===== src/rtl/bus_pkg.sv =====
// Shared types and the round-robin pick used by the bus arbiter.
package bus_pkg;
  localparam int NREQ = 8;
  localparam int SELW = 3;

  typedef enum logic {
    IDLE = 1'b0,
    BUSY = 1'b1
  } state_t;

  typedef struct packed {
    logic            found;
    logic [SELW-1:0] idx;
  } pick_t;

  // First set bit strictly after ptr, wrapping; ptr itself is checked last.
  function automatic pick_t rr_pick(input logic [NREQ-1:0] req, input logic [SELW-1:0] ptr);
    pick_t           r;
    logic [SELW-1:0] cand;
    r = '0;
    for (int i = 1; i <= NREQ; i++) begin
      cand = ptr + SELW'(i);
      if (!r.found && req[cand]) begin
        r.found = 1'b1;
        r.idx   = cand;
      end
    end
    return r;
  endfunction
endpackage


===== src/rtl/bus_arbiter_rr_priority_encoder.sv =====
// Combinational round-robin priority encoder wrapping bus_pkg::rr_pick.
module rr_priority_encoder
  import bus_pkg::*;
(
  input  logic [NREQ-1:0] req,
  input  logic [SELW-1:0] ptr,
  output logic [SELW-1:0] idx,
  output logic            valid
);
  pick_t pick;

  assign pick  = rr_pick(req, ptr);
  assign idx   = pick.idx;
  assign valid = pick.found;
endmodule


===== src/rtl/bus_arbiter.sv =====
// Round-robin arbiter for the 8-input bus multiplexer with a per-tenure burst cap.
module bus_arbiter
  import bus_pkg::*;
#(
  parameter int MAXBURST = 16,
  parameter int CNTW     = 8
) (
  input  logic            CLK,
  input  logic            RST_N,
  input  logic            EN,
  input  logic [NREQ-1:0] REQ,
  output logic [NREQ-1:0] GNT,
  output logic [SELW-1:0] SEL,
  output logic            BUS_VALID,
  output logic            PREEMPT
);
  // The counter holds cycles-granted minus one, so MAXBURST = 256 still fits in 8 bits.
  localparam logic [CNTW-1:0] CNT_LAST = CNTW'(MAXBURST - 1);

  state_t          state_q, state_d;
  logic [NREQ-1:0] gnt_q, gnt_d;
  logic [SELW-1:0] sel_q, sel_d;
  logic            valid_q, valid_d;
  logic            preempt_q, preempt_d;
  logic [SELW-1:0] ptr_q, ptr_d;
  logic [CNTW-1:0] cnt_q, cnt_d;

  logic [SELW-1:0] pick_idx;
  logic            pick_valid;

  rr_priority_encoder u_enc (
    .req   (REQ),
    .ptr   (ptr_q),
    .idx   (pick_idx),
    .valid (pick_valid)
  );

  always_comb begin
    state_d   = state_q;
    gnt_d     = gnt_q;
    sel_d     = sel_q;
    valid_d   = valid_q;
    preempt_d = 1'b0;
    ptr_d     = ptr_q;
    cnt_d     = cnt_q;
    case (state_q)
      IDLE: begin
        if (EN && pick_valid) begin
          state_d = BUSY;
          gnt_d   = NREQ'(1) << pick_idx;
          sel_d   = pick_idx;
          valid_d = 1'b1;
          cnt_d   = '0;
        end else begin
          gnt_d   = '0;
          valid_d = 1'b0;
        end
      end
      BUSY: begin
        // Release wins over preempt when the owner drops on its last cycle.
        if (!REQ[sel_q]) begin
          state_d = IDLE;
          gnt_d   = '0;
          valid_d = 1'b0;
          ptr_d   = sel_q;
        end else if (cnt_q == CNT_LAST) begin
          state_d   = IDLE;
          gnt_d     = '0;
          valid_d   = 1'b0;
          preempt_d = 1'b1;
          ptr_d     = sel_q;
        end else begin
          cnt_d = cnt_q + CNTW'(1);
        end
      end
      default: begin
        state_d = IDLE;
        gnt_d   = '0;
        valid_d = 1'b0;
      end
    endcase
  end

  always_ff @(posedge CLK or negedge RST_N) begin
    if (!RST_N) begin
      state_q   <= IDLE;
      gnt_q     <= '0;
      sel_q     <= '0;
      valid_q   <= 1'b0;
      preempt_q <= 1'b0;
      ptr_q     <= SELW'(NREQ - 1);
      cnt_q     <= '0;
    end else begin
      state_q   <= state_d;
      gnt_q     <= gnt_d;
      sel_q     <= sel_d;
      valid_q   <= valid_d;
      preempt_q <= preempt_d;
      ptr_q     <= ptr_d;
      cnt_q     <= cnt_d;
    end
  end

  assign GNT       = gnt_q;
  assign SEL       = sel_q;
  assign BUS_VALID = valid_q;
  assign PREEMPT   = preempt_q;
endmodule


===== config.mk =====
export PLATFORM = asap7
export DESIGN_NAME = bus_arbiter
export DESIGN_NICKNAME = d
export VERILOG_FILES = /design/src/rtl/bus_pkg.sv /design/src/rtl/bus_arbiter_rr_priority_encoder.sv /design/src/rtl/bus_arbiter.sv
export SDC_FILE = /design/constraint.sdc
export NUM_CORES = 1
export LEC_CHECK = 0
export BUFFER_PORTS_ARGS = -buffer_cell BUFx2_ASAP7_75t_R
export CAP_MARGIN = 20
export CORE_UTILIZATION = 45
export CORNER = BC
export DETAILED_ROUTE_END_ITERATION = 8
export PLACE_DENSITY = 0.68
export SYNTH_ARGS = -nofsm -noshare
export SYNTH_HDL_FRONTEND = slang
export SYNTH_SLANG_ARGS = --single-unit

===== constraint.sdc =====
# times in ps, capacitances in fF
create_clock -name CLK -period 280 [get_ports CLK]
set_input_delay 56 -clock CLK [delete_from_list [all_inputs] [get_ports CLK]]
set_output_delay 56 -clock CLK [all_outputs]
set_load 10 [all_outputs]

==> flow_summary.ini, run 1 <==
[run_status]
status = finished, violations left
violations = negative setup slack

[worst_setup_path]
path_class = reg -> reg
crit_required_ps = 305
end_kind = flop
cp_max_fo = 9
worstPathArrival_ps = 323
reg2reg_slack_ps = -18
worst_setup_path_start_kind = flop

[synthesis]
syn_area_per_cell_um2 = 0.131
ys_warn_count = 1
seq_area_frac_synth = 0.305
synth_cells = 238
ys_ff_latch = 25
syn-cell-area_um2 = 31.1
ys_dominant_reg_cell = DFFASRHQNx1
yosysUniqueCellTypes = 41
async_flop_share = 1.00

[clock_network]
ctsHoldBuffers = 0
clk_path_buf_depth = 2
cts_root_buf = BUFx2
clock_latency_ps = 38
tritoncts = done
cts_buffers = 3
clock-sinks = 25
path_clk_slew_ps = 31
htree_levels = 1

[finish]
area_delta_synth_final_pct = 28.7
fin_cells = 394
drive_gt1_frac = 0.470
insertedDiodeCount = 0
post-route-cell-area_um2 = 40.0
fin_nets = 346

[grt]
grt_max_degree = 26
overflow = 0
grt_use_total = 0.0747
grt_pass1_wl_um = 1040
grt_pass1_vias = 2296

[placed_design]
dp.cells = 385
port_buffers = 23
placed_area_um2 = 38.9
hpwl_um = 514
place_congestion = 0.561

[route]
ant_nets = 0
dr.first_iter.drc_count = 90
drc = 0
drt-total-wl_um = 641
post_drt_wl_per_cell_um = 1.63
viasPerCell = 6.47
firstDrtPassIters = 4
num_vias = 2551

[die]
core_area_um2 = 66.9
start_util = 0.464
die-area_um2 = 106
dieHeight_um = 10.3
row_count = 30
io_pins = 24
die_x_um = 10.3

[pwr]
power_w = 0.00174
power_density_nw_per_um2 = 43500
p_leak_nw = 23.0
peakVddDrop_v = 0.00860

[timing]
hold-worst-slack_ps = 24.3
rsz0062_at_grt = true
clock_skew_ps = 3.53
period_minus_slack_ps = 298
fmax_ghz = 3.36
setup_viol = 11
hold_viol_final = 0
worst_slew_margin_rel = 0.727
min_period_over_period = 1.06
drv_slew = 0
tightest_slew_ps = 87.4
setup_slack_ps = -17.9

[hold_path]
worst_hold_path_type = in -> async

[job]
drv_cap = 0
==> worst paths after layout <==
path | cells past startpoint | from | end
max in group asynchronous | 1 | RST_N | ptr_q[0]$_DFFE_PN1P_
worst max-delay path | 11 | ptr_q[1]$_DFFE_PN1P_ | GNT[5]$_DFFE_PN0P_
min in group CLK | 1 | GNT[7]$_DFFE_PN0P_ | GNT[7]$_DFFE_PN0P_
worst max register to register | 11 | ptr_q[1]$_DFFE_PN1P_ | GNT[5]$_DFFE_PN0P_
worst min register to register | 1 | GNT[7]$_DFFE_PN0P_ | GNT[7]$_DFFE_PN0P_
worst min-delay path | 1 | RST_N | GNT[7]$_DFFE_PN0P_
==> power by group <==
group	leakage, nW	total, W	switching [W]	internal, W
combinational	20.1	0.00147	0.000744	0.000726
clock	0.174	0.0000608	0.0000415	0.0000192
sequential	2.68	0.000209	0.0000430	0.000166
total	23.0	0.00174	0.000829	0.000911
==> per-layer routing <==
metal	vias up	GRT usage	routed length, um
M2	1376	0.176	246
M5	0	0.0164	14
M6	0	0	0
M7	-	0	0
M3	144	0.147	315
M4	19	0.0240	64
M1	1012	-	-
==> final cells by class <==
type                       instances  area, um^2
sequential                        25        9.48
clock buffer                       4       0.292
tap                               60        1.75
multi-input combinational        172        19.1
tie                               25        1.09
timing repair buffer              81        7.09
fill                             415        26.9
inverter                          27        1.21
==> cells in the mapped netlist (all sizes together), types with 3 or more instances <==
| cell type | n | area (um^2) |
|---|---|---|
| AO32 | 4 | 0.467 |
| OA21 | 8 | 0.816 |
| OAI22 | 6 | 0.875 |
| OR3 | 22 | 2.01 |
| NOR2 | 10 | 0.875 |
| BUF | 13 | 1.57 |
| OAI21 | 6 | 0.700 |
| AND5 | 3 | 0.700 |
| NAND2 | 31 | 2.77 |
| AND4 | 7 | 0.744 |
| DFFASRHQN | 25 | 9.48 |
| AND3 | 9 | 0.787 |
| AND2 | 9 | 0.787 |
| AOI21 | 4 | 0.467 |
| AO21 | 8 | 0.700 |
| XOR2 | 3 | 0.481 |
| INV | 27 | 1.18 |
| OA211 | 20 | 2.33 |
| XNOR2 | 5 | 0.802 |
| OR2 | 4 | 0.350 |
==> timing repair <==
item | 4_1_cts | 5_1_grt
gates resized for setup | 8 | 3
setup endpoints to repair | 17 | 18
setup buffers | 2 | 1
pin swaps | 4 | 0
gates cloned | 2 | 0
==> per-stage QoR <==
| stage | utilization | setup TNS, ps | worst slack (ps) |
|---|---|---|---|
| 3_3_place_gp | 0.582 | -110 | -11.1 |
| 4_1_cts | 0.594 | -145 | -15.2 |
| 6_report | 0.598 | -165 | -17.9 |
| 5_1_grt | 0.598 | -279 | -24.3 |
| 3_5_place_dp | 0.582 | -141 | -14.6 |
| 2_1_floorplan | - | -47.5 | -5.25 |
==> state kept, by name, summed over array words and instances (netlist names) <==
signal and cells:
PREEMPT 1, state_q 1, cnt_q 8, SEL 3, ptr_q 3, BUS_VALID 1
GNT 8
==> logic make-up after synthesis <==
kind of cell	Yosys count	share of synthesized area
compound gates	66	0.262
simple gates	98	0.302
buf+inv	40	0.0886
other cells	1	0.00141
xor+xnor	8	0.0413
flops	25	0.305
==> critical path: stages, from the launching register on <==
cell	delay, ps
DFFASRHQNx1	59
BUFx6f	23
NOR2x2	10
XNOR2x2	26
OR3x4	35
AND5x2	20
NAND3x1	13
AO221x1	23
AND4x1	23
OR4x1	15
BUFx6f	16
AO32x1	19
==> cells in the final DEF, fill, tap and decap left out, types with 8 or more instances in the layout <==
master	count
AND2x2	8
AND3x1	9
BUFx2	28
BUFx3	51
DFFASRHQNx1	25
INVx1	25
NAND2x1	29
NOR2x1	8
OA211x2	20
OA21x2	8
OR3x1	18
TIEHIx1	25
Note: power is estimated with default switching activity, not from simulation.
==> run 2, diff against run 1 <==
CORE_UTILIZATION = 54   (was 45)
PLACE_DENSITY = 0.78   (was 0.68)
==> flow_summary.ini, run 2 (synthesis gave the netlist of run 1 again) <==
[run_status]
status = finished, violations left
violations = negative setup slack

[timing]
rsz0062_at_grt = true
tightest_slew_ps = 87.8
min_period_over_period = 1.06
setup_viol = 10
clock_skew_ps = 3.48
fmax_ghz = 3.37
worst_slew_margin_rel = 0.726
setup_slack_ps = -17.0
period_minus_slack_ps = 297
hold-worst-slack_ps = 23.3
drv_slew = 0
hold_viol_final = 0
setup_tns_ps = -147

[grt]
grt_max_degree = 26
overflow = 0
grt_pass1_vias = 2375
grt_use_total = 0.0868
grt_pass1_wl_um = 1030

[die]
row_count = 27
die_x_um = 9.59
core_area_um2 = 55.1
start_util = 0.564
die-area_um2 = 91.9
io_pins = 24
dieHeight_um = 9.59

[worst_setup_path]
worstPathArrival_ps = 321
end_kind = flop
cp_max_fo = 13
crit_required_ps = 304
cpMaxStageDelayCell = DFFASRHQNx1
cp_cell_sequence = BUFx6f, NAND2x2, OA211x2, OR3x2, AND4x2, AND4x2, OAI22x1, AND4x1, OR4x1, BUFx6f, OAI22x1
worst_setup_path_start_kind = flop
path_class = reg -> reg
slowest_delay_ps = 58

[pwr]
peakVddDrop_v = 0.00926
p_leak_nw = 23.3
power_w = 0.00174
power_density_nw_per_um2 = 43300

[job]
drv_cap = 0

[finish]
insertedDiodeCount = 0
area_delta_synth_final_pct = 29.2
mostFrequentLayoutCells = BUFx3 (51), NAND2x1 (27), BUFx2 (27)
fin_nets = 347
fin_cells = 389
final_common_cell = BUFx3
drive_gt1_frac = 0.472

[route]
drc = 0
post_drt_wl_per_cell_um = 1.58
ant_nets = 0
dr.first_iter.drc_count = 44
num_vias = 2551
firstDrtPassIters = 4
drt-total-wl_um = 616
viasPerCell = 6.56

[placed_design]
place_congestion = 0.532
port_buffers = 23
hpwl_um = 493
dp.cells = 378
pre_cts_ws_ps = -19.7

[clock_network]
path_clk_slew_ps = 32
cts_buffers = 3
clk_path_buf_depth = 2
clock-sinks = 25
cts_root_buf = BUFx2
htree_levels = 1
tritoncts = done
clock_latency_ps = 37
ctsHoldBuffers = 0

[hold_path]
worst_hold_path_type = in -> async
==> run 2: cell types whose count changed in the layout (fill, tap and decap cells not counted) <==
cell	before	now
NAND2x1	29	27
AO21x1	6	7
BUFx12	0	1
NOR2x1	8	9
NOR2x2	2	1
BUFx6f	6	7
BUFx2	28	27
AO21x2	2	1
NAND2x2	2	4
==> run 2: layout make-up <==
cell class / instances / area [um^2]
fill: 312 / 14.9
timing repair buffer: 82 / 7.23
clock buffer: 4 / 0.452
tie: 25 / 1.09
tap: 54 / 1.57
sequential: 25 / 9.48
inverter: 27 / 1.21
multi-input combinational: 172 / 19.1
==> run 2: routing by layer <==
layer | wire length [um] | vias up | global-route usage | share of wire
M2 | 235 | 1380 | 0.200 | 0.38
M7 | 0 | - | 0 | 0
M6 | 0 | 0 | 0 | 0
M5 | 7 | 0 | 0.0100 | 0.011
M4 | 67 | 11 | 0.0292 | 0.11
M3 | 306 | 146 | 0.181 | 0.50
M1 | - | 1014 | - | -
==> run 2: critical path, delay by kind of cell, from the launching register on <==
family	cells	cell delay, ps
flops	1	58
simple gates	6	134
buf+inv	2	42
compound gates	3	46
==> run 2: what timing repair did <==
action / 4_1_cts / 5_1_grt
gates cloned: 1 / 0
pin swaps: 2 / 2
setup buffers: 6 / 0
resized for setup: 6 / 1
endpoints found under the setup margin: 16 / 16
==> run 2: worst paths after layout <==
check	slack (ps)	from	to	cells after the start
max	-17	ptr_q[1]$_DFFE_PN1P_	GNT[2]$_DFFE_PN0P_	11
min	23	RST_N	GNT[4]$_DFFE_PN0P_	1
max reg2reg	-17	ptr_q[1]$_DFFE_PN1P_	GNT[2]$_DFFE_PN0P_	11
min reg2reg	39	GNT[7]$_DFFE_PN0P_	GNT[7]$_DFFE_PN0P_	1
max in group asynchronous	209	RST_N	ptr_q[2]$_DFFE_PN1P_	1
min in group CLK	39	GNT[7]$_DFFE_PN0P_	GNT[7]$_DFFE_PN0P_	1
==> run 2: report_power, final <==
part / internal, W / switching, W / total (W)
clock: 0.0000390 / 0.0000412 / 0.0000801
sequential: 0.000166 / 0.0000364 / 0.000203
combinational: 0.000714 / 0.000741 / 0.00145
total: 0.000919 / 0.000819 / 0.00174
==> run 2: per-stage QoR <==
stage / utilization / cell area, um^2
finish: 0.729 / 40.2
global route: 0.729 / 40.2
CTS: 0.729 / 40.2
detailed placement: 0.705 / 38.8
global placement: 0.705 / 38.8
floorplan: - / 32.2
==> run 3, diff against run 2 <==
CORE_ASPECT_RATIO = 0.6   (was not set)
==> flow_summary.ini, run 3 (synthesis gave the netlist of run 1 again) <==
[pwr]
power_w = 0.00176
p_leak_nw = 22.8
peakVddDrop_v = 0.0159
power_density_nw_per_um2 = 44800

[die]
core_area_um2 = 55.1
io_pins = 24
row_count = 21
die_x_um = 11.8
start_util = 0.564
dieHeight_um = 7.88
die-area_um2 = 92.9

[finish]
fin_cells = 370
mostFrequentLayoutCells = BUFx3 (44), NAND2x1 (28), BUFx2 (26)
drive_gt1_frac = 0.460
area_delta_synth_final_pct = 26.0
fin_nets = 340
insertedDiodeCount = 0
final_common_cell = BUFx3

[worst_setup_path]
worstPathArrival_ps = 325
cp_cell_sequence = BUFx10, NAND2x1, OA211x2, OR3x4, AND5x2, NAND3x1, AO221x1, AND4x1, OR4x1, BUFx6f, AO32x1
r2r_cells = 11
reg2reg_slack_ps = -19
worst_setup_path_start_kind = flop
r2r_start = ptr_q[1]$_DFFE_PN1P_
crit_required_ps = 306
slowest_delay_ps = 55
cp_max_fo = 9
cpMaxStageDelayCell = DFFASRHQNx1
end_kind = flop
path_class = reg -> reg
reg2reg_to = GNT[0]$_DFFE_PN0P_

[timing]
tightest_slew_ps = 86.1
hold_viol_final = 0
worst_slew_margin_rel = 0.731
hold-worst-slack_ps = 23.7
min_period_over_period = 1.07
fmax_ghz = 3.34
setup_viol = 12
drv_slew = 0
clock_skew_ps = 3.69
setup_slack_ps = -19.4
period_minus_slack_ps = 299
rsz0062_at_grt = true

[grt]
grt_max_degree = 26
overflow = 0
grt_pass1_vias = 2241
grt_use_total = 0.0907
grt_pass1_wl_um = 1080

[route]
ant_nets = 0
firstDrtPassIters = 4
drc = 0
drt-total-wl_um = 677
dr.first_iter.drc_count = 56
post_drt_wl_per_cell_um = 1.83
viasPerCell = 7.16
num_vias = 2651

[job]
drv_cap = 0

[clock_network]
clock_latency_ps = 37
htree_levels = 1
cts_buffers = 3
clk_path_buf_depth = 2
cts_root_buf = BUFx2
clock-sinks = 25
path_clk_slew_ps = 32
tritoncts = done

[placed_design]
dp.cells = 362
port_buffers = 23
hpwl_um = 522
place_congestion = 0.570

[hold_path]
worst_hold_path_type = in -> async

[run_status]
status = finished, violations left
violations = negative setup slack
-- run 3: area by class of cell --
cell class | instances | area [um^2]
Tap cell | 42 | 1.22
Clock buffer | 4 | 0.452
Timing Repair Buffer | 75 | 6.68
Tie cell | 25 | 1.09
Inverter | 27 | 1.21
Sequential cell | 25 | 9.48
Multi-Input combinational cell | 172 | 19.0
Fill cell | 309 | 16.0
-- run 3: where the power goes --
group	total [W]	switching [W]	internal, W
clock network	0.0000804	0.0000415	0.0000390
registers	0.000202	0.0000357	0.000166
logic	0.00147	0.000756	0.000717
total	0.00176	0.000833	0.000923
-- run 3: through the flow --
step / TNS [ps] / cell area, um^2 / setup WS [ps] / util
after global placement: -84.6 / 38.0 / -11.6 / 0.690
after floorplan: -47.5 / 32.2 / -5.25 / -
final: -174 / 39.2 / -19.4 / 0.711
after global routing: -237 / 39.2 / -24.1 / 0.711
after CTS: -129 / 39.0 / -14.8 / 0.708
after detailed placement: -122 / 38.0 / -15.3 / 0.690
-- run 3: routing by layer --
layer	routed length (um)	GRT usage	vias to the layer above
M7	0	0	-
M6	0	0	0
M5	8	0.00856	0
M4	95	0.0250	15
M3	296	0.159	210
M2	275	0.250	1426
M1	-	-	1000
-- run 3: how the worst max path moves through the flow --
stage | from | slack (ps) | depth (start not counted) | to
3_5_place_dp | ptr_q[1]$_DFFE_PN1P_ | -15 | 11 | GNT[6]$_DFFE_PN0P_
3_3_place_gp | ptr_q[1]$_DFFE_PN1P_ | -12 | 11 | GNT[6]$_DFFE_PN0P_
5_1_grt | ptr_q[1]$_DFFE_PN1P_ | -24 | 11 | GNT[0]$_DFFE_PN0P_
2_1_floorplan | ptr_q[0]$_DFFE_PN1P_ | -5 | 12 | GNT[0]$_DFFE_PN0P_
4_1_cts | ptr_q[1]$_DFFE_PN1P_ | -15 | 11 | GNT[0]$_DFFE_PN0P_
6_report | ptr_q[1]$_DFFE_PN1P_ | -19 | 11 | GNT[0]$_DFFE_PN0P_
-- run 3: repair_timing --
| item | 4_1_cts | 5_1_grt |
|---|---|---|
| hold buffers | 0 | 0 |
| endpoints found under the setup margin | 15 | 14 |
| pin swaps | 2 | 3 |
| setup buffers | 0 | 1 |
| resized for setup | 9 | 2 |
| cloned | 3 | 0 |
-- run 3: worst max-delay path: cells and delay by family (launching register included) --
| kind | cells | cell delay (ps) |
|---|---|---|
| compound gates | 3 | 70 |
| buf+inv | 2 | 40 |
| simple gates | 6 | 117 |
| flops | 1 | 55 |
